This run uses the IHP SG13G2 PDK with a modified .lib file. The gates' delay, capacitance and power values were changed, so the results differ from those of the original IHP SG13G2. The other PDK files (.lef, .gds, wire RC) are unchanged.

===== config.mk =====
export PLATFORM = ihp-sg13g2
export DESIGN_NAME = cpu_run_controller
export DESIGN_NICKNAME = d
export VERILOG_FILES = /design/src/rtl/cpu_run_controller.sv
export SDC_FILE = /design/constraint.sdc
export NUM_CORES = 1
export LEC_CHECK = 0
export ABC_AREA = 0
export ABC_CLOCK_PERIOD_IN_PS = 9150
export BUFFER_PORTS_ARGS = -buffer_cell sg13g2_buf_2
export CORE_UTILIZATION = 58
export CTS_CLUSTER_SIZE = 5
export DETAILED_ROUTE_END_ITERATION = 7
export HOLD_SLACK_MARGIN = 0.1
export LIB_FILES = /design/modified/sg13g2_stdcell_typ_1p20V_25C.lib
export PLACE_DENSITY = 0.89
export SLEW_MARGIN = 20
export SYNTH_ARGS = -nofsm -noshare
export SYNTH_HDL_FRONTEND = slang
export SYNTH_SLANG_ARGS = --single-unit
export TNS_END_PERCENT = 50

===== constraint.sdc =====
create_clock -name clk -period 9.15 [get_ports clk]
set_input_delay 0.915 -clock clk [delete_from_list [all_inputs] [get_ports clk]]
set_output_delay 0.915 -clock clk [all_outputs]
set_load 0.02 [all_outputs]

===== src/rtl/cpu_run_controller.sv =====
// rtl/cpu_run_controller.sv - CPU run controller: reset sequencing and run-outcome detection
//
// Ports:
//   clk, rst              system clock, asynchronous active-high reset
//   cpu_rst               registered reset to the CPU (released after RST_HOLD cycles, re-asserted at end of run)
//   mem_we/mem_addr/mem_wdata  snooped CPU data write (mailbox detection)
//   pc/pc_valid           snooped program counter and fetch strobe (halt detection, instruction count)
//   state                 FSM encoding: HOLD=0 RUN=1 PASS=2 FAIL=3 TIMEOUT=4 HALT=5
//   done/pass/fail/timed_out/halted  run outcome flags decoded from registered state
//   cycle_count/instr_count  saturating RUN cycle and fetched-instruction counters

module cpu_run_controller #(
    parameter int                RST_HOLD    = 5,
    parameter int                ADDR_W      = 32,
    parameter int                DATA_W      = 32,
    parameter logic [ADDR_W-1:0] MBOX_ADDR   = ADDR_W'(32'hFFFF_FFF0),
    parameter logic [DATA_W-1:0] PASS_CODE   = DATA_W'(32'h0000_600D),
    parameter int                TIMEOUT     = 10000,
    parameter int                HALT_CYCLES = 16,
    parameter int                CNT_W       = 32
) (
    input  logic              clk,
    input  logic              rst,
    output logic              cpu_rst,
    input  logic              mem_we,
    input  logic [ADDR_W-1:0] mem_addr,
    input  logic [DATA_W-1:0] mem_wdata,
    input  logic [ADDR_W-1:0] pc,
    input  logic              pc_valid,
    output logic [2:0]        state,
    output logic              done,
    output logic              pass,
    output logic              fail,
    output logic              timed_out,
    output logic              halted,
    output logic [CNT_W-1:0]  cycle_count,
    output logic [CNT_W-1:0]  instr_count
);

    typedef enum logic [2:0] {
        ST_HOLD    = 3'd0,
        ST_RUN     = 3'd1,
        ST_PASS    = 3'd2,
        ST_FAIL    = 3'd3,
        ST_TIMEOUT = 3'd4,
        ST_HALT    = 3'd5
    } state_t;

    localparam logic [7:0]       HOLD_LAST = 8'(RST_HOLD - 1);
    // Repeat count before the increment that completes the halt run.
    localparam logic [7:0]       REP_LAST  = 8'(HALT_CYCLES - 2);
    localparam logic [CNT_W-1:0] TMO_LAST  = CNT_W'(TIMEOUT - 1);
    localparam logic [CNT_W-1:0] CNT_ONE   = CNT_W'(1);

    state_t             r_state;
    logic               r_cpu_rst;
    logic [7:0]         r_hold_cnt;
    logic [7:0]         r_rep_cnt;
    logic [ADDR_W-1:0]  r_prev_pc;
    logic               r_pc_seen;
    logic [CNT_W-1:0]   r_cycle_count;
    logic [CNT_W-1:0]   r_instr_count;

    logic w_mbox_hit;
    logic w_pass_code;
    logic w_pc_repeat;
    logic w_halt_hit;
    logic w_tmo_hit;

    assign w_mbox_hit  = mem_we && (mem_addr == MBOX_ADDR);
    assign w_pass_code = (mem_wdata == PASS_CODE);
    // r_pc_seen guards against treating the reset value of r_prev_pc as a real fetch.
    assign w_pc_repeat = pc_valid && r_pc_seen && (pc == r_prev_pc);
    assign w_halt_hit  = w_pc_repeat && (r_rep_cnt == REP_LAST);
    assign w_tmo_hit   = (r_cycle_count == TMO_LAST);

    always_ff @(posedge clk or posedge rst) begin
        if (rst) begin
            r_state       <= ST_HOLD;
            r_cpu_rst     <= 1'b1;
            r_hold_cnt    <= '0;
            r_rep_cnt     <= '0;
            r_prev_pc     <= '0;
            r_pc_seen     <= 1'b0;
            r_cycle_count <= '0;
            r_instr_count <= '0;
        end else begin
            case (r_state)
                ST_HOLD: begin
                    r_hold_cnt <= r_hold_cnt + 8'd1;
                    if (r_hold_cnt == HOLD_LAST) begin
                        r_state   <= ST_RUN;
                        r_cpu_rst <= 1'b0;
                    end
                end
                ST_RUN: begin
                    // The exit cycle itself is counted, so a timeout freezes at exactly TIMEOUT.
                    if (r_cycle_count != '1) begin
                        r_cycle_count <= r_cycle_count + CNT_ONE;
                    end
                    if (pc_valid) begin
                        if (r_instr_count != '1) begin
                            r_instr_count <= r_instr_count + CNT_ONE;
                        end
                        r_pc_seen <= 1'b1;
                        r_prev_pc <= pc;
                        if (w_pc_repeat) begin
                            r_rep_cnt <= r_rep_cnt + 8'd1;
                        end else begin
                            r_rep_cnt <= '0;
                        end
                    end
                    // Mailbox outranks halt, halt outranks timeout.
                    if (w_mbox_hit) begin
                        r_state   <= w_pass_code ? ST_PASS : ST_FAIL;
                        r_cpu_rst <= 1'b1;
                    end else if (w_halt_hit) begin
                        r_state   <= ST_HALT;
                        r_cpu_rst <= 1'b1;
                    end else if (w_tmo_hit) begin
                        r_state   <= ST_TIMEOUT;
                        r_cpu_rst <= 1'b1;
                    end
                end
                default: begin
                    // Terminal states: everything frozen until rst.
                end
            endcase
        end
    end

    assign cpu_rst     = r_cpu_rst;
    assign state       = r_state;
    assign done        = (r_state == ST_PASS) || (r_state == ST_FAIL) ||
                         (r_state == ST_TIMEOUT) || (r_state == ST_HALT);
    assign pass        = (r_state == ST_PASS);
    assign fail        = (r_state == ST_FAIL);
    assign timed_out   = (r_state == ST_TIMEOUT);
    assign halted      = (r_state == ST_HALT);
    assign cycle_count = r_cycle_count;
    assign instr_count = r_instr_count;

endmodule


===== ihp-sg13g2_excerpts/config.mk =====
# Excerpt of ihp-sg13g2/config.mk
# The design's config.mk overrides what is set with ?=.
export DONT_USE_CELLS += \
sg13g2_lgcp_1 \
sg13g2_sighold \
sg13g2_slgcp_1 \
sg13g2_dfrbp_2
export IO_PLACER_V ?= Metal2
export IO_PLACER_H ?= Metal3
export MIN_ROUTING_LAYER    ?= Metal2
export MAX_ROUTING_LAYER    ?= Metal5

===== ihp-sg13g2_excerpts/tech.lef =====
# Excerpt of ihp-sg13g2/lef/sg13g2_tech.lef
LAYER Metal1
  TYPE ROUTING ;
  DIRECTION HORIZONTAL ;
  PITCH 0.42 ;
  WIDTH 0.16 ;
END Metal1
LAYER Metal2
  TYPE ROUTING ;
  DIRECTION VERTICAL ;
  PITCH 0.48 ;
  WIDTH 0.20 ;
END Metal2
LAYER Metal3
  TYPE ROUTING ;
  DIRECTION HORIZONTAL ;
  PITCH 0.42 ;
  WIDTH 0.20 ;
END Metal3
LAYER Metal4
  TYPE ROUTING ;
  DIRECTION VERTICAL ;
  PITCH 0.48 ;
  WIDTH 0.20 ;
END Metal4
LAYER Metal5
  TYPE ROUTING ;
  DIRECTION HORIZONTAL ;
  PITCH 0.42 ;
  WIDTH 0.20 ;
END Metal5
# Excerpt of ihp-sg13g2/lef/sg13g2_stdcell.lef
SITE CoreSite
  CLASS CORE ;
  SIZE 0.48 BY 3.78 ;
END CoreSite

===== ihp-sg13g2_excerpts/setRC.tcl =====
# Excerpt of ihp-sg13g2/setRC.tcl
# Resistance in kohm and capacitance in pF, per um of wire. Final timing uses extracted values instead.
set_layer_rc -layer Metal2 -resistance 2.53519E-03 -capacitance 1.69121E-04
set_layer_rc -layer Metal3 -resistance 1.54329E-03 -capacitance 1.82832E-04
set_layer_rc -layer Metal4 -resistance 6.31424E-04 -capacitance 1.66454E-04
set_layer_rc -layer Metal5 -resistance 6.84051E-04 -capacitance 8.57431E-05
set_wire_rc -signal -resistance 2.07259E-03 -capacitance 1.73072E-04
set_wire_rc -clock -resistance 2.48603E-03 -capacitance 1.44812E-04

===== ihp-sg13g2_excerpts/modified/cells.lib =====
/* modified .lib (not the original values) */
/* Excerpt of the modified library that the flow read. It holds, for a selection of cell families,
   the type with the most total area after synthesis of the first run. Some cells of the worst setup
   path after layout of the first run are included. Delay tables are given for some arcs of that
   path, cut to the rows and columns near its slews and loads. Where several tables fit an arc's
   edges, the slowest sets its delay; tables that set no delay on this path are left out. Further
   tables are examples, with their first few index points only. Other cells, attributes and tables
   are omitted. */
/* /design/modified/sg13g2_stdcell_typ_1p20V_25C.lib (modified) */
library (sg13g2_stdcell_typ_1p20V_25C) {
  delay_model : table_lookup;
  capacitive_load_unit (1,pf);
  leakage_power_unit : "1pW";
  time_unit : "1ns";
  voltage_unit : "1V";
  nom_voltage : 1.2;
  power_lut_template (POWER_7x7ds1) {
    variable_1 : input_transition_time;
    variable_2 : total_output_net_capacitance;
  }
  lu_table_template (TIMING_DELAY_7x7ds1) {
    variable_1 : input_net_transition;
    variable_2 : total_output_net_capacitance;
  }
  power_lut_template (passive_POWER_7x1ds1) {
    variable_1 : input_transition_time;
  }
  cell (sg13g2_a21oi_1) {
    area : 9.072;
    cell_leakage_power : 68.6862;
    pin (Y) {
      direction : "output";
      function : "!((A1*A2)+B1)";
      timing () {
        related_pin : "A1";
        timing_sense : negative_unate;
        timing_type : combinational;
        cell_rise (TIMING_DELAY_7x7ds1) {
          index_1 ("0.0186, 0.0966");
          index_2 ("0.001, 0.0234, 0.039");
          values ( \
            "0.0591069, 0.225166, 0.338607", \
            "0.0915362, 0.266064, 0.38004" \
          );
        }
      }
    }
    pin (A1) {
      direction : "input";
      capacitance : 0.00337559;
      rise_capacitance : 0.00334423;
      fall_capacitance : 0.00340695;
    }
    pin (A2) {
      direction : "input";
      capacitance : 0.00341543;
      rise_capacitance : 0.00346732;
      fall_capacitance : 0.00336354;
    }
    pin (B1) {
      direction : "input";
      capacitance : 0.00322368;
      rise_capacitance : 0.00330266;
      fall_capacitance : 0.00314472;
    }
  }
  cell (sg13g2_and2_1) {
    area : 9.072;
    cell_leakage_power : 101.831;
    pin (X) {
      direction : "output";
      function : "(A*B)";
    }
    pin (A) {
      direction : "input";
      capacitance : 0.00320363;
      rise_capacitance : 0.00320591;
      fall_capacitance : 0.00320133;
    }
    pin (B) {
      direction : "input";
      capacitance : 0.00319551;
      rise_capacitance : 0.00326277;
      fall_capacitance : 0.00312825;
    }
  }
  cell (sg13g2_and3_1) {
    area : 12.7008;
    pin (X) {
      direction : "output";
      function : "(A*B*C)";
      timing () {
        related_pin : "C";
        timing_sense : positive_unate;
        timing_type : combinational;
        cell_rise (TIMING_DELAY_7x7ds1) {
          index_1 ("0.0966, 0.174, 0.3294");
          index_2 ("0.001, 0.0234, 0.039");
          values ( \
            "0.20064, 0.316177, 0.383069", \
            "0.232224, 0.349977, 0.417252", \
            "0.28041, 0.402704, 0.469979" \
          );
        }
      }
    }
    pin (A) {
      direction : "input";
      capacitance : 0.00319501;
      rise_capacitance : 0.00318604;
      fall_capacitance : 0.00320397;
    }
    pin (B) {
      direction : "input";
      capacitance : 0.00316816;
      rise_capacitance : 0.00322123;
      fall_capacitance : 0.00311509;
    }
    pin (C) {
      direction : "input";
      capacitance : 0.00317832;
      rise_capacitance : 0.00324653;
      fall_capacitance : 0.00311012;
    }
  }
  cell (sg13g2_buf_1) {
    area : 7.2576;
    cell_leakage_power : 69.4997;
    pin (X) {
      direction : "output";
      function : "A";
      timing () {
        related_pin : "A";
        timing_sense : positive_unate;
        timing_type : combinational;
        cell_rise (TIMING_DELAY_7x7ds1) {
          index_1 ("0.0186, 0.0966, 0.174, 0.3294, 0.6408");
          index_2 ("0.0234, 0.039, 0.0648");
          values ( \
            "0.162594, 0.224036, 0.325455", \
            "0.210411, 0.271954, 0.373213", \
            "0.240798, 0.302224, 0.403653", \
            "0.285813, 0.347122, 0.448094", \
            "0.351101, 0.411885, 0.512728" \
          );
        }
      }
    }
    pin (A) {
      direction : "input";
      capacitance : 0.00242183;
      rise_capacitance : 0.00245322;
      fall_capacitance : 0.00239043;
    }
  }
  cell (sg13g2_dfrbpq_1) {
    area : 48.9888;
    cell_leakage_power : 229.732;
    pin (Q) {
      direction : "output";
      function : "IQ";
      timing () {
        related_pin : "CLK";
        timing_sense : non_unate;
        timing_type : rising_edge;
        cell_fall (TIMING_DELAY_7x7ds1) {
          index_1 ("0.0186, 0.0966");
          index_2 ("0.0234, 0.039, 0.0648");
          values ( \
            "0.30113, 0.350973, 0.433237", \
            "0.355468, 0.405508, 0.487729" \
          );
        }
      }
    }
    pin (CLK) {
      direction : "input";
      capacitance : 0.00282507;
      rise_capacitance : 0.00302874;
      fall_capacitance : 0.00258746;
      internal_power () {
        rise_power (passive_POWER_7x1ds1) {
          index_1 ("0.0186, 0.0966, 0.174");
          values ( \
            "0.0150236, 0.0144983, 0.0145342" \
          );
        }
      }
    }
    pin (D) {
      direction : "input";
      capacitance : 0.00144801;
      rise_capacitance : 0.00143772;
      fall_capacitance : 0.00145831;
    }
    pin (RESET_B) {
      direction : "input";
      capacitance : 0.00518839;
      rise_capacitance : 0.00519852;
      fall_capacitance : 0.00517995;
    }
    ff (IQ,IQN) {
      clear : "RESET_B'";
      clocked_on : "CLK";
      next_state : "D";
    }
  }
  cell (sg13g2_inv_1) {
    area : 5.4432;
    cell_leakage_power : 29.6115;
    pin (Y) {
      direction : "output";
      function : "!(A)";
      timing () {
        related_pin : "A";
        timing_sense : negative_unate;
        timing_type : combinational;
        cell_rise (TIMING_DELAY_7x7ds1) {
          index_1 ("0.0186, 0.0966");
          index_2 ("0.001, 0.0234, 0.039");
          values ( \
            "0.0357826, 0.147721, 0.222958", \
            "0.0693101, 0.221639, 0.299875" \
          );
        }
      }
    }
    pin (A) {
      direction : "input";
      capacitance : 0.00266673;
      rise_capacitance : 0.00271486;
      fall_capacitance : 0.00261861;
    }
  }
  cell (sg13g2_mux2_1) {
    area : 18.144;
    cell_leakage_power : 157.657;
    pin (X) {
      direction : "output";
      function : "(!S*A0)+(S*A1)";
      timing () {
        related_pin : "S";
        timing_sense : negative_unate;
        timing_type : combinational;
        when : "(A0 * !A1)";
        cell_fall (TIMING_DELAY_7x7ds1) {
          index_1 ("0.174, 0.3294, 0.6408");
          index_2 ("0.001, 0.0234");
          values ( \
            "0.324687, 0.435377", \
            "0.375954, 0.486802", \
            "0.450941, 0.561829" \
          );
        }
      }
      internal_power () {
        related_pin : "S";
        rise_power (POWER_7x7ds1) {
          index_1 ("0.0186, 0.0966, 0.174");
          index_2 ("0.001, 0.0234, 0.039");
          values ( \
            "0.0105291, 0.0109705, 0.0110024", \
            "0.0104231, 0.0108422, 0.01091", \
            "0.0103869, 0.0107239, 0.0107953" \
          );
        }
      }
    }
    pin (A0) {
      direction : "input";
      capacitance : 0.00339227;
      rise_capacitance : 0.00344407;
      fall_capacitance : 0.00334046;
    }
    pin (A1) {
      direction : "input";
      capacitance : 0.00351922;
      rise_capacitance : 0.00357082;
      fall_capacitance : 0.00346763;
    }
    pin (S) {
      direction : "input";
      capacitance : 0.00616138;
      rise_capacitance : 0.00621784;
      fall_capacitance : 0.00610492;
    }
  }
  cell (sg13g2_nand4_1) {
    area : 10.8864;
    cell_leakage_power : 57.6902;
    pin (Y) {
      direction : "output";
      function : "!(A*B*C*D)";
      timing () {
        related_pin : "A";
        timing_sense : negative_unate;
        timing_type : combinational;
        cell_rise (TIMING_DELAY_7x7ds1) {
          index_1 ("0.0186, 0.0966, 0.174");
          index_2 ("0.001, 0.0234");
          values ( \
            "0.034068, 0.11344", \
            "0.0656566, 0.167498", \
            "0.0813395, 0.210605" \
          );
        }
      }
    }
    pin (A) {
      direction : "input";
      capacitance : 0.00287103;
      rise_capacitance : 0.00290247;
      fall_capacitance : 0.00283958;
    }
    pin (B) {
      direction : "input";
      capacitance : 0.00301034;
      rise_capacitance : 0.00310698;
      fall_capacitance : 0.00291369;
    }
    pin (C) {
      direction : "input";
      capacitance : 0.00302907;
      rise_capacitance : 0.00313842;
      fall_capacitance : 0.00291972;
    }
    pin (D) {
      direction : "input";
      capacitance : 0.00299934;
      rise_capacitance : 0.00312127;
      fall_capacitance : 0.00287742;
    }
  }
  cell (sg13g2_nor2_1) {
    area : 7.2576;
    pin (Y) {
      direction : "output";
      function : "!(A+B)";
      timing () {
        related_pin : "A";
        timing_sense : negative_unate;
        timing_type : combinational;
        cell_rise (TIMING_DELAY_7x7ds1) {
          index_1 ("0.0966, 0.174, 0.3294");
          index_2 ("0.001, 0.0234, 0.039");
          values ( \
            "0.102353, 0.318302, 0.458829", \
            "0.12241, 0.360666, 0.502985", \
            "0.146959, 0.435184, 0.587513" \
          );
        }
      }
    }
    pin (A) {
      direction : "input";
      capacitance : 0.00288865;
      rise_capacitance : 0.00286157;
      fall_capacitance : 0.00291572;
    }
    pin (B) {
      direction : "input";
      capacitance : 0.00277311;
      rise_capacitance : 0.00284313;
      fall_capacitance : 0.00270307;
    }
  }
  cell (sg13g2_nor4_1) {
    area : 10.8864;
    cell_leakage_power : 62.8499;
    pin (Y) {
      direction : "output";
      function : "!(A+B+C+D)";
    }
    pin (A) {
      direction : "input";
      capacitance : 0.00283741;
      rise_capacitance : 0.00280478;
      fall_capacitance : 0.00287004;
    }
    pin (B) {
      direction : "input";
      capacitance : 0.00285285;
      rise_capacitance : 0.00284418;
      fall_capacitance : 0.00286151;
    }
    pin (C) {
      direction : "input";
      capacitance : 0.00282371;
      rise_capacitance : 0.00283686;
      fall_capacitance : 0.00281056;
    }
    pin (D) {
      direction : "input";
      capacitance : 0.00269096;
      rise_capacitance : 0.00277824;
      fall_capacitance : 0.00260369;
    }
  }
  cell (sg13g2_o21ai_1) {
    area : 9.072;
    cell_leakage_power : 67.1192;
    pin (Y) {
      direction : "output";
      function : "!((A1+A2)*B1)";
      timing () {
        related_pin : "A1";
        timing_sense : negative_unate;
        timing_type : combinational;
        cell_rise (TIMING_DELAY_7x7ds1) {
          index_1 ("0.0186, 0.0966, 0.174");
          index_2 ("0.001, 0.0234");
          values ( \
            "0.106278, 0.355567", \
            "0.151604, 0.407091", \
            "0.181076, 0.451186" \
          );
        }
      }
    }
    pin (A1) {
      direction : "input";
      capacitance : 0.00468645;
      rise_capacitance : 0.00481521;
      fall_capacitance : 0.0045577;
    }
    pin (A2) {
      direction : "input";
      capacitance : 0.00464343;
      rise_capacitance : 0.00490328;
      fall_capacitance : 0.00438359;
    }
    pin (B1) {
      direction : "input";
      capacitance : 0.00446139;
      rise_capacitance : 0.00458647;
      fall_capacitance : 0.0043363;
    }
  }
  cell (sg13g2_or2_1) {
    area : 9.072;
    cell_leakage_power : 57.4475;
    pin (X) {
      direction : "output";
      function : "(A+B)";
      timing () {
        related_pin : "A";
        timing_sense : positive_unate;
        timing_type : combinational;
        cell_rise (TIMING_DELAY_7x7ds1) {
          index_1 ("0.0186, 0.0966, 0.174");
          index_2 ("0.001, 0.0234");
          values ( \
            "0.0665127, 0.144362", \
            "0.110366, 0.188833", \
            "0.138646, 0.21814" \
          );
        }
      }
    }
    pin (A) {
      direction : "input";
      capacitance : 0.00318469;
      rise_capacitance : 0.0031725;
      fall_capacitance : 0.00319687;
    }
    pin (B) {
      direction : "input";
      capacitance : 0.00296328;
      rise_capacitance : 0.00303016;
      fall_capacitance : 0.0028964;
    }
  }
  cell (sg13g2_xnor2_1) {
    area : 14.5152;
    cell_leakage_power : 99.3312;
    pin (Y) {
      direction : "output";
      function : "!(A^B)";
      timing () {
        related_pin : "A";
        timing_sense : non_unate;
        timing_type : combinational;
        cell_rise (TIMING_DELAY_7x7ds1) {
          index_1 ("0.0186, 0.0966");
          index_2 ("0.001, 0.0234");
          values ( \
            "0.055484, 0.190143", \
            "0.0835766, 0.222955" \
          );
        }
      }
      internal_power () {
        related_pin : "B";
        rise_power (POWER_7x7ds1) {
          index_1 ("0.0186, 0.0966, 0.174");
          index_2 ("0.001, 0.0234, 0.039");
          values ( \
            "0.0143979, 0.0143381, 0.0140114", \
            "0.0137876, 0.014073, 0.0140036", \
            "0.0137977, 0.0140982, 0.0139987" \
          );
        }
      }
    }
    pin (A) {
      direction : "input";
      capacitance : 0.00618397;
      rise_capacitance : 0.00622048;
      fall_capacitance : 0.00614746;
    }
    pin (B) {
      direction : "input";
      capacitance : 0.00559714;
      rise_capacitance : 0.00562057;
      fall_capacitance : 0.00557371;
    }
  }
}

Results with the modified .lib:
# After elaboration in Yosys (flattened, before gate mapping)
# Cells that the tools add are included.
[totals] register_bits=117 latchBits=0 ramBits=0 romBits=0 out_inout_bits=73 mem_count=0
[op_classes] n_addsub=4 mul=0 div_mod_pow=0 order_cmp=0 eq_ne=15 shifts=0 n_mux=12 bitwise_logic=0 n_reduce_logical=13
[op_table] operator="32-bit by 1-bit adder with 32-bit output (second input constant)" count=2
[op_table] operator="32-bit inequality test (second input constant)" count=2
[op_table] operator="32-bit by 14-bit == test with 1-bit output (second input constant)" count=1
[op_table] operator="32-bit by 15-bit == test with 1-bit output (second input constant)" count=1
[op_table] operator="32-bit == test" count=1
[op_table] operator="32-bit == test (second input constant)" count=1
[op_table] operator="8-bit by 1-bit adder with 8-bit output (second input constant)" count=2
[op_table] operator="3-bit 2-to-1 mux" count=4
[op_table] operator="8-bit by 3-bit == test with 1-bit output (second input constant)" count=1
[op_table] operator="8-bit by 4-bit == test with 1-bit output (second input constant)" count=1
[op_table] operator="8-bit 2-to-1 mux" count=1
[op_table] operator="3-bit by 2-bit == test with 1-bit output (second input constant)" count=2
[op_table] operator="3-bit == test (second input constant)" count=2
[op_table] operator="3-bit case mux with 2 select lines" count=1
[op_table] operator="3-bit AND reduction" count=2
[op_table] operator="1-bit 2-to-1 mux" count=5
[op_table] operator="1-bit logical AND" count=4
[op_table] operator="4-bit inequality test (second input constant)" count=1
[op_table] operator="2-bit AND reduction" count=2
[op_table] operator="3-bit by 1-bit == test with 1-bit output (second input constant)" count=1
[op_table] operator="3-bit zero test" count=1
[op_table] operator="1-bit logical OR" count=3
[op_table] operator="2-bit inequality test (second input constant)" count=1
[op_table] operator="1-bit case mux with 2 select lines" count=1
[op_table] operator="2-bit nonzero test" count=1

# Depth between registers and ports, before layout
# Gate-level depths: netlist of the first run.
[depth] ltp_word=6 ltp_mapped=8 mapped_depth_nobuf=6

# Least setup slack after synthesis of the first run
# No wires, ideal clock.
[synth_timing] kind="input port to flip-flop" from="in pc[10]" to="reg r_rep_cnt[0]" setup_ns=0.206 arrival_time_ns=2.206 required_time_ns=8.944 path_slack_ns=6.738 cell_stages=6 path_buffers=0 path_cell_list="xor2_1 nor4_1 nand4_1 nor3_2 inv_1 o21ai_1"
[synth_via] elab_chain_cells=3
[synth_rtl] item="from (decl)" line_no="28" source="input logic [ADDR_W-1:0] pc,"
[synth_rtl] item="32-bit == test" line_no="73" source="assign w_pc_repeat = pc_valid && r_pc_seen && (pc == r_prev_pc);"
[synth_rtl] item="1-bit logical AND" line_no="73"
[synth_rtl] item="8-bit 2-to-1 mux" line_no="107" source="if (w_pc_repeat) begin"
[synth_rtl] item="to (signal assigned)" line_no="108" source="r_rep_cnt <= r_rep_cnt + 8'd1;"
[synth_rtl] item="to (decl)" line_no="58" source="logic [7:0] r_rep_cnt;"
# Every way passes these cells.
# A chain may end at the register's enable or synchronous reset.

# Final worst setup path of the first run
[layout_timing] from="reg r_state[1], in the netlist state[1]" to="reg r_prev_pc[26]"
[layout_via] elab_chain_cells=2
[layout_rtl] item="from (decl)" line_no="55" source="state_t r_state;"
[layout_rtl] item="from (signal assigned)" line_no="115" source="r_state <= w_pass_code ? ST_PASS : ST_FAIL;"
[layout_rtl] item="3-bit by 1-bit == test with 1-bit output" line_no="88" source="case (r_state)"
[layout_rtl] item="2-bit AND reduction (no line)"
[layout_rtl] item="to (signal assigned)" line_no="106" source="r_prev_pc <= pc;"
[layout_rtl] item="to (decl)" line_no="59" source="logic [ADDR_W-1:0] r_prev_pc;"
# Every way passes these cells.

# The excerpt's cells in the synthesized netlist of the first run
[synth_cell_usage] cell="dfrbpq_1" count=117 total_area_um2=5731.7
[synth_cell_usage] cell="xnor2_1" count=48 total_area_um2=696.7
[synth_cell_usage] cell="mux2_1" count=37 total_area_um2=671.3
[synth_cell_usage] cell="nor4_1" count=39 total_area_um2=424.6
[synth_cell_usage] cell="nand4_1" count=38 total_area_um2=413.7
[synth_cell_usage] cell="nor2_1" count=30 total_area_um2=217.7
[synth_cell_usage] cell="o21ai_1" count=18 total_area_um2=163.3
[synth_cell_usage] cell="inv_1" count=25 total_area_um2=136.1
[synth_cell_usage] cell="and2_1" count=13 total_area_um2=117.9
[synth_cell_usage] cell="and3_1" count=9 total_area_um2=114.3
[synth_cell_usage] cell="a21oi_1" count=10 total_area_um2=90.7
[synth_cell_usage] cell="buf_1" count=10 total_area_um2=72.6
[synth_cell_usage] cell="or2_1" count=3 total_area_um2=27.2
[synth_cell_usage] cell="types not in the excerpt (17)" count=182 total_area_um2=1894.2
[synth_cell_usage] cell="all cells" count=579 total_area_um2=10772.0

# Worst setup path after layout of the first run, arc by arc
# Loads are pin plus wire capacitance. Wire resistance can move a delay away from a plain table lookup.
[layout_path_start] kind="flip-flop to flip-flop" launch_clock_arrival_ns=0.6441
[layout_arcs] cell="dfrbpq_1" arc="CLK -> Q" edge_in_out="rise -> fall" input_wire_delay_ns=0.0000 input_transition_ns=0.0506 load_pF=0.0253 cell_delay_ns=0.3294 out_arrival_ns=0.9734
[layout_arcs] cell="nor2_1" arc="A -> Y" edge_in_out="fall -> rise" input_wire_delay_ns=0.0002 input_transition_ns=0.1200 load_pF=0.0110 cell_delay_ns=0.2077 out_arrival_ns=1.1814
[layout_arcs] cell="and3_1" arc="C -> X" edge_in_out="rise -> rise" input_wire_delay_ns=0.0002 input_transition_ns=0.1824 load_pF=0.0189 cell_delay_ns=0.3290 out_arrival_ns=1.5105
[layout_arcs] cell="buf_1" arc="A -> X" edge_in_out="rise -> rise" input_wire_delay_ns=0.0001 input_transition_ns=0.1421 load_pF=0.0331 cell_delay_ns=0.2661 out_arrival_ns=1.7767
[layout_arcs] cell="buf_1" arc="A -> X" edge_in_out="rise -> rise" input_wire_delay_ns=0.0002 input_transition_ns=0.1987 load_pF=0.0421 cell_delay_ns=0.3210 out_arrival_ns=2.0979
[layout_arcs] cell="buf_1" arc="A -> X" edge_in_out="rise -> rise" input_wire_delay_ns=0.0009 input_transition_ns=0.2494 load_pF=0.0449 cell_delay_ns=0.3470 out_arrival_ns=2.4458
[layout_arcs] cell="buf_1" arc="A -> X" edge_in_out="rise -> rise" input_wire_delay_ns=0.0002 input_transition_ns=0.2656 load_pF=0.0478 cell_delay_ns=0.3629 out_arrival_ns=2.8089
[layout_arcs] cell="buf_1" arc="A -> X" edge_in_out="rise -> rise" input_wire_delay_ns=0.0006 input_transition_ns=0.2819 load_pF=0.0603 cell_delay_ns=0.4164 out_arrival_ns=3.2258
[layout_arcs] cell="mux2_1" arc="S -> X" edge_in_out="rise -> fall" input_wire_delay_ns=0.0006 input_transition_ns=0.3526 load_pF=0.0031 cell_delay_ns=0.3920 out_arrival_ns=3.6184
[layout_path_end] arrival_time_ns=3.6184 required_time_ns=9.6253 path_slack_ns=6.0069

Results with the modified .lib:
==> impl_metrics.yaml, run 1 <==
run_status:
  status: "finished with violations"
  violations: "max-fanout violations"
placement:
  port-buffer-count: 172
  placed_cell_area_um2: 12400
  place.gp.congestion: 0.550
  dp.final_hpwl_um: 18200
  preCtsSetupSlack_ps: 5550
clock_network:
  clk_path_buf_depth: 3
  clk_pin_slew_ps: 50
  cts_sinks: 117
  htree_levels: 5
  holdBufCountCts: 0
  cts_made_buffers: 49
  cts_tree: "done"
  ctsResizeCount: 0
  cts-root-buf: "buf_4"
  clk_latency_ps: 660
  cts_setup_buffers: 0
power:
  p_clk_share_pct: 35.8
  pwr-share-comb_pct: 2.6
  power.density_nw_per_um2: 112
  leakagePower_uw: 0.192
  seqPwrFrac_pct: 61.6
  netSwitchingFraction_pct: 12.2
  power_switching_uw: 183
  ir_worst_vdd_v: 0.00233
  p_int_uw: 1320
sta:
  rsz0062_at_grt: "no"
  finalHoldViolCount: 0
  setup_tns_ps: 0
  fin_crit_ps: 3140
  max-slew-margin-rel_pct: 75.5
  fanout_violations: 1
  fin_skew_ps: 13.1
  maxSlewViolCount: 0
  fmax_mhz: 318
  worstMarginPinSlew_ps: 614
  setup-violations-final: 0
  fin_crit_sh_pct: 34.4
  fin_ws_ps: 6010
grt:
  antenna_found_initial: 0
  grtUsageTotal_pct: 10.8
  grt_pass1_wl_um: 36300
  grt_pass1_vias: 5281
  grt_max_degree: 17
  grt-ovfl-total: 0
floorplan:
  start_util_pct: 59.9
  core.rowCount: 35
  die-width_um: 171
  fp.coreArea_um2: 18000
  die_y_um: 171
  dieArea_um2: 29300
  ioPinCount: 173
  tap-cell-count: 0
flow_run:
  drv_cap: 0
final_layout:
  design_area_um2: 13400
  antenna_cells: 0
  drive_gt1_share_pct: 29.5
  fin_nets: 917
  area_growth_pct: 24.2
route:
  drc: 0
  vias: 5277
  drtIter0Drc: 378
  avgViaCountPerCell: 6.39
  dr.pass1.iters: 4
  drt.antenna.violating_nets: 0
  drt_wl_total_um: 23700
  wl_per_cell_um: 28.7
critical_path:
  crit_path_start_kind: "register"
  cp.arrival_ps: 3620
  required_ps: 9630
  path_max_fanout: 8
  critical_path_class: "register to register"
  end_kind: "register"
synth:
  synth.net_count: 679
  synth-seq-area-share_pct: 53.2
  yosysMostFrequentCell: "dfrbpq_1"
  yosys-top-cells-area: "dfrbpq_1, xnor2_1, mux2_1"
  synth_commonest_cells: "dfrbpq_1, xnor2_1, nand2_1, nor4_1, nand4_1"
  ys_seq_elements: 117
  synth_top_area_share_pct: 53.2
  synth_top_area_cell: "dfrbpq_1"
  ys_types: 30
  synthFlopType: "dfrbpq_1"
  yosysWarnings: 1
  syn_area_per_cell_um2: 18.6
  synthCells: 579
  syn-cell-area_um2: 10800
hold_path:
  hold_class: "register to register"
-- placed cells by master (no fill, tap or decap) --
master,Yosys,routed
xor2_1,36,36
nor4_1,39,39
nand4_1,38,38
mux2_1,37,37
nor4_2,4,4
a21oi_1,10,10
nand2b_1,6,6
buf_4,2,33
nand2_2,3,3
buf_8,0,16
nor3_1,16,16
buf_1,10,28
and4_1,4,4
nand2_1,43,43
buf_2,1,183
or3_1,2,2
and2_1,13,13
nand3_1,37,37
a21o_1,3,3
dfrbpq_1,117,117
xnor2_1,48,48
nor2b_1,18,18
or2_1,3,3
a22oi_1,2,2
o21ai_1,18,18
nor2_2,3,3
inv_1,25,25
nor3_2,1,1
and3_1,9,9
inv_4,1,1
nor2_1,30,30
-- per-layer routing --
| layer | wire (um) | global-route usage (%) | up-vias |
|---|---|---|---|
| Metal1 | - | - | 2633 |
| Metal2 | 13300 | 29.5 | 2426 |
| Metal3 | 9190 | 15.1 | 212 |
| Metal4 | 1200 | 0.295 | 6 |
| Metal5 | 43 | 0 | - |
-- registers in the layout, indices dropped and copies added, names as in the netlist --
name         cells
r_prev_pc       32
cycle_count     32
r_rep_cnt        8
r_pc_seen        1
instr_count     32
state            3
r_hold_cnt       8
cpu_rst          1
-- power by group through the flow --
stage | combinational [uW] | clock [uW] | sequential, uW
after global routing | 41.1 | 570 | 924
final | 38.6 | 538 | 925
after floorplan | 12.9 | 0 | 948
after detailed placement | 37.9 | 0 | 940
after CTS | 38.2 | 540 | 925
after global placement | 36.5 | 0 | 940
-- metrics by stage --
| stage | instances | util, % | power (uW) | hold slack (ps) |
|---|---|---|---|---|
| floorplan | 579 | - | 961 | 360 |
| global placement | 766 | 69.1 | 976 | 375 |
| detailed placement | 766 | 69.1 | 978 | 377 |
| CTS | 826 | 74.5 | 1500 | 397 |
| global route | 826 | 74.5 | 1530 | 418 |
| finish | 826 | 74.5 | 1500 | 396 |
-- cell families (layout without fill, tap and decap cells) --
logic type | Yosys count | after routing | share of synthesized area [%]
XOR/XNOR | 84 | 84 | 11.3
multiplexers | 37 | 37 | 6.23
buffers and inverters | 39 | 286 | 2.39
AO/OA/AOI/OAI | 33 | 33 | 2.91
AND/OR/NAND/NOR | 269 | 269 | 23.9
flip-flops | 117 | 117 | 53.2
-- worst max-delay path, cell delays in order, from the launching register on --
cell      delay, ps
dfrbpq_1        330
nor2_1          210
and3_1          330
buf_1           270
buf_1           320
buf_1           350
buf_1           360
buf_1           420
mux2_1          390
-- final timing paths --
check	start	endpoint	slack, ps	cells after the start
worst max-delay path	state[1]	r_prev_pc[26]	6010	8
worst min-delay path	r_hold_cnt[2]	r_hold_cnt[2]	400	1
worst max register to register	state[1]	r_prev_pc[26]	6010	8
worst min register to register	r_hold_cnt[2]	r_hold_cnt[2]	400	1
max in group asynchronous	rst	r_prev_pc[5]	6590	7
min in group asynchronous	rst	cycle_count[7]	960	3
-- cell type report --
| cell class | count | area (um2) |
|---|---|---|
| clock buffer | 60 | 956 |
| fill | 755 | 4590 |
| inverter | 26 | 147 |
| multi-input combinational | 423 | 4780 |
| sequential | 117 | 5730 |
| timing repair buffer | 200 | 1760 |
Note: power is estimated with default switching activity, not from simulation.
==> run 2, diff against run 1 <==
--- a/config.mk
+++ b/config.mk
@@ -6,14 +6,14 @@
 export NUM_CORES = 1
 export LEC_CHECK = 0
 export ABC_AREA = 0
-export ABC_CLOCK_PERIOD_IN_PS = 9150
+export ABC_CLOCK_PERIOD_IN_PS = 2700
 export BUFFER_PORTS_ARGS = -buffer_cell sg13g2_buf_2
-export CORE_UTILIZATION = 58
+export CORE_UTILIZATION = 48
 export CTS_CLUSTER_SIZE = 5
 export DETAILED_ROUTE_END_ITERATION = 7
 export HOLD_SLACK_MARGIN = 0.1
 export LIB_FILES = /design/modified/sg13g2_stdcell_typ_1p20V_25C.lib
-export PLACE_DENSITY = 0.89
+export PLACE_DENSITY = 0.79
 export SLEW_MARGIN = 20
 export SYNTH_ARGS = -nofsm -noshare
 export SYNTH_HDL_FRONTEND = slang
==> constraint.sdc (replaced) <==
create_clock -name clk -period 2.7 [get_ports clk]
set_input_delay 0.27 -clock clk [delete_from_list [all_inputs] [get_ports clk]]
set_output_delay 0.27 -clock clk [all_outputs]
set_load 0.02 [all_outputs]
Results with the modified .lib:
==> impl_metrics.yaml, run 2 (synthesized netlist as in run 1, its figures left out) <==
sta:
  setup_tns_ps: 0
  fin_skew_ps: 8.45
  fin_crit_sh_pct: 90.5
  fmax_mhz: 409
  worstMarginPinSlew_ps: 561
  finalHoldViolCount: 0
  maxSlewViolCount: 0
  setup-violations-final: 0
  fanout_violations: 1
  rsz0062_at_grt: "no"
  fin_crit_ps: 2440
  max-slew-margin-rel_pct: 77.6
hold_path:
  hold_class: "input pin to register"
critical_path:
  r2r-start: "instr_count[1]"
  end_kind: "register"
  cp.arrival_ps: 2810
  path_max_fanout: 8
  rrSetupSlack_ps: 260
  critical_path_class: "register to register"
  critPathLaunch: "instr_count[1]"
  worstSetupEndpoint: "instr_count[6]"
  worst_r2r_path_depth: 7
  worstReg2RegEnd: "instr_count[6]"
  required_ps: 3060
  crit_path_start_kind: "register"
floorplan:
  dieArea_um2: 34200
  core.rowCount: 39
  fp.coreArea_um2: 22000
  tap-cell-count: 0
  start_util_pct: 48.9
  ioPinCount: 173
  die_y_um: 185
  die-width_um: 185
power:
  leakagePower_uw: 0.292
  power.density_nw_per_um2: 441
  ir_worst_vdd_v: 0.00437
  power.total_uw: 6440
flow_run:
  drv_cap: 0
route:
  drt.antenna.violating_nets: 0
  wl_per_cell_um: 27.4
  vias: 5298
  dr.pass1.iters: 4
  drt_wl_total_um: 23700
  avgViaCountPerCell: 6.13
  drtIter0Drc: 324
  drc: 0
clock_network:
  cts_tree: "done"
  cts_sinks: 117
  htree_levels: 5
  cts_made_buffers: 49
  clk_latency_ps: 560
  clk_pin_slew_ps: 30
  cts-root-buf: "buf_8"
  clk_path_buf_depth: 3
  ctsResizeCount: 0
final_layout:
  fin_cells: 864
  area_growth_pct: 35.5
  layout_common_cells: "buf_2, dfrbpq_1, xnor2_1"
  drive_gt1_share_pct: 28.4
  antenna_cells: 0
  final_common_cell: "buf_2"
  fin_nets: 955
  nFillCells: 1017
placement:
  dp.final_hpwl_um: 18200
  place.gp.congestion: 0.506
  dp_cells: 772
  port-buffer-count: 172
grt:
  grtUsageTotal_pct: 9.35
  grt-ovfl-total: 0
  antenna_found_initial: 0
  grt_pass1_vias: 5405
  grt_pass1_wl_um: 36800
  grt_max_degree: 17
run_status:
  violations: "max-fanout violations"
  status: "finished with violations"
## run 2: cell types whose count changed in the layout (fill, tap and decap cells not counted)
cell | previous run | this run
buf_16 | 0 | 16
buf_4 | 33 | 0
inv_1 | 25 | 24
inv_2 | 0 | 1
buf_1 | 28 | 34
buf_8 | 16 | 33
dlygate4sd3_1 | 0 | 32
## run 2: how the worst min path moves through the flow
stage,from,endpoint,cells after the start
after floorplan,r_hold_cnt[7],r_hold_cnt[7],1
after global placement,r_hold_cnt[7],r_hold_cnt[7],1
after detailed placement,r_hold_cnt[7],r_hold_cnt[7],1
after CTS,mem_addr[18],state[1],3
after global routing,mem_addr[18],state[1],3
final,mem_addr[18],state[1],3
## run 2: final cells by class
class | count | area (um2) | share of cell area (%)
Sequential cell | 117 | 5730 | 39.3
Multi-Input combinational cell | 423 | 4780 | 32.8
Timing Repair Buffer | 238 | 2330 | 16.0
Clock buffer | 60 | 1600 | 11.0
Inverter | 26 | 149 | 1.02
## run 2: routing by layer
metal   GRT usage, %  wire length [um]
Metal5             0                 0
Metal4             0               551
Metal3          13.4              9450
Metal2          25.4             13700
## run 2: where the power goes
part,switching (uW),internal (uW)
registers,0,3150
clock network,712,2410
logic,62.5,105
total,775,5670
## run 2: critical path, cell delays in order, from the launching register on
cell      delay, ps
dfrbpq_1        360
nand4_1         280
nor4_2          490
nand3_1         290
and2_1          320
buf_1           260
nand3_1         140
xnor2_1         110
## run 2: per-stage QoR
step           hold slack [ps]  utilization (%)  cell area, um2  setup slack [ps]
6_report                   164             66.3           14600               258
5_1_grt                    165             66.3           14600              64.7
4_1_cts                    134             66.3           14600               270
3_5_place_dp               380             56.7           12500               353
3_3_place_gp               376             56.7           12500               398
2_1_floorplan              360                -           10800               199
## run 2: timing repair
item,in CTS,in global routing
setup buffers,0,0
endpoints found under the hold margin,32,0
hold buffers,32,0
==> run 3, diff against run 2 <==
--- a/config.mk
+++ b/config.mk
@@ -8,12 +8,12 @@
 export ABC_AREA = 0
 export ABC_CLOCK_PERIOD_IN_PS = 2700
 export BUFFER_PORTS_ARGS = -buffer_cell sg13g2_buf_2
-export CORE_UTILIZATION = 48
+export CORE_UTILIZATION = 35
 export CTS_CLUSTER_SIZE = 5
 export DETAILED_ROUTE_END_ITERATION = 7
 export HOLD_SLACK_MARGIN = 0.1
 export LIB_FILES = /design/modified/sg13g2_stdcell_typ_1p20V_25C.lib
-export PLACE_DENSITY = 0.79
+export PLACE_DENSITY = 0.6
 export SLEW_MARGIN = 20
 export SYNTH_ARGS = -nofsm -noshare
 export SYNTH_HDL_FRONTEND = slang
Results with the modified .lib:
==> impl_metrics.yaml, run 3 (synthesized netlist as in run 1, its figures left out) <==
run_status:
  status: "finished with violations"
  violations: "max-fanout violations"
sta:
  fin_crit_ps: 2430
  setup-violations-final: 0
  fmax_mhz: 411
  fin_skew_ps: 5.16
  maxSlewViolCount: 0
  fanout_violations: 1
  worstMarginPinSlew_ps: 642
  finalHoldViolCount: 0
  setup_tns_ps: 0
  fin_crit_sh_pct: 90.0
  max-slew-margin-rel_pct: 74.4
  rsz0062_at_grt: "no"
critical_path:
  path_max_fanout: 6
  cp.arrival_ps: 2820
  critical_path_class: "register to register"
  r2r-start: "cycle_count[8]"
  rrSetupSlack_ps: 270
  worst_r2r_path_depth: 6
  required_ps: 3090
  end_kind: "register"
  crit_path_start_kind: "register"
  worstReg2RegEnd: "cycle_count[25]"
power:
  ir_worst_vdd_v: 0.00536
  leakagePower_uw: 0.523
  power.density_nw_per_um2: 440
  power.total_uw: 6450
clock_network:
  ctsResizeCount: 0
  clk_path_buf_depth: 3
  cts-root-buf: "buf_8"
  clk_pin_slew_ps: 40
  cts_made_buffers: 49
  cts_setup_buffers: 0
  clk_latency_ps: 560
  htree_levels: 5
  cts_sinks: 117
  cts_tree: "done"
  holdBufCountCts: 33
grt:
  grt_max_degree: 17
  grt_pass1_vias: 5412
  antenna_found_initial: 0
  grtUsageTotal_pct: 7.16
  grt-ovfl-total: 0
  grt_pass1_wl_um: 36600
final_layout:
  nFillCells: 1760
  design_area_um2: 14700
  multi_input_area_um2: 4780
  final_common_cell: "buf_2"
  layout_common_cells: "buf_2, dfrbpq_1, xnor2_1"
  fin_nets: 959
  drive_gt1_share_pct: 28.8
  antenna_cells: 0
  register_area_um2: 5730
  area_growth_pct: 36.1
route:
  wl_metal3_um: 10300
  drc: 0
  dr_wl_metal4_um: 246
  vias: 5030
  drt_wl_total_um: 23700
  drtIter0Drc: 205
  dr.pass1.iters: 4
  wl_metal2_um: 13100
  avgViaCountPerCell: 5.79
  drt.antenna.violating_nets: 0
  wl_per_cell_um: 27.3
floorplan:
  dieArea_um2: 44300
  start_util_pct: 35.5
  ioPinCount: 173
  die_y_um: 210
  tap-cell-count: 0
  fp.coreArea_um2: 30400
  die-width_um: 210
  core.rowCount: 46
placement:
  dp.final_hpwl_um: 18100
  port-buffer-count: 172
  place.gp.congestion: 0.535
  placed_cell_area_um2: 12500
flow_run:
  drv_cap: 0
hold_path:
  hp-start: "pc_valid"
  holdPathEnd: "instr_count[23]"
  min_path_cells: 5
  hold_class: "input pin to register"
## run 3: changes by cell type in the layout (fill, tap and decap cells not counted)
cell           change
buf_8              +1
buf_1              -2
dlygate4sd3_1      +1
buf_2              +3
buf_4              +1
## run 3: worst max path at each step
stage              startpoint         endpoint  slack [ps]  depth (start not counted)
3_3_place_gp   instr_count[0]  instr_count[30]         340                          6
4_1_cts        instr_count[0]   instr_count[7]         220                          7
5_1_grt        instr_count[0]   instr_count[7]          50                          7
6_report       cycle_count[8]  cycle_count[25]         270                          6
2_1_floorplan             rst          cpu_rst         200                          1
3_5_place_dp   instr_count[0]   instr_count[7]         280                          7
## run 3: cell type report
cell class,instances,area share [%]
Timing Repair Buffer,242,16.3
Multi-Input combinational cell,423,32.6
Sequential cell,117,39.1
Clock buffer,60,10.9
Inverter,26,1.01
## run 3: metrics by stage
stage | cells | hold slack [ps] | setup WS (ps) | utilization [%]
detailed placement | 775 | 381 | 277 | 41.2
floorplan | 579 | 360 | 199 | -
CTS | 868 | 214 | 224 | 48.3
global placement | 775 | 375 | 345 | 41.2
finish | 868 | 239 | 270 | 48.3
global route | 868 | 255 | 45.3 | 48.3
## run 3: layer usage
metal | up-vias | global-route usage [%] | part of all wire [%]
Metal1 | 2717 | - | -
Metal3 | 54 | 11.4 | 44
Metal5 | - | 0 | 0
Metal4 | 0 | 0 | 1.0
Metal2 | 2259 | 17.9 | 55
## run 3: where the power goes
part / internal, uW / total (uW) / switching (uW)
clock network: 2420 / 3140 / 721
registers: 3150 / 3150 / 0
logic: 106 / 167 / 60.8
## run 3: critical path, cell delays in order, from the launching register on
cell	delay (ps)
dfrbpq_1	340
nand4_1	370
nor4_1	580
nand2_2	210
nor4_2	380
nand4_1	260
xnor2_1	130
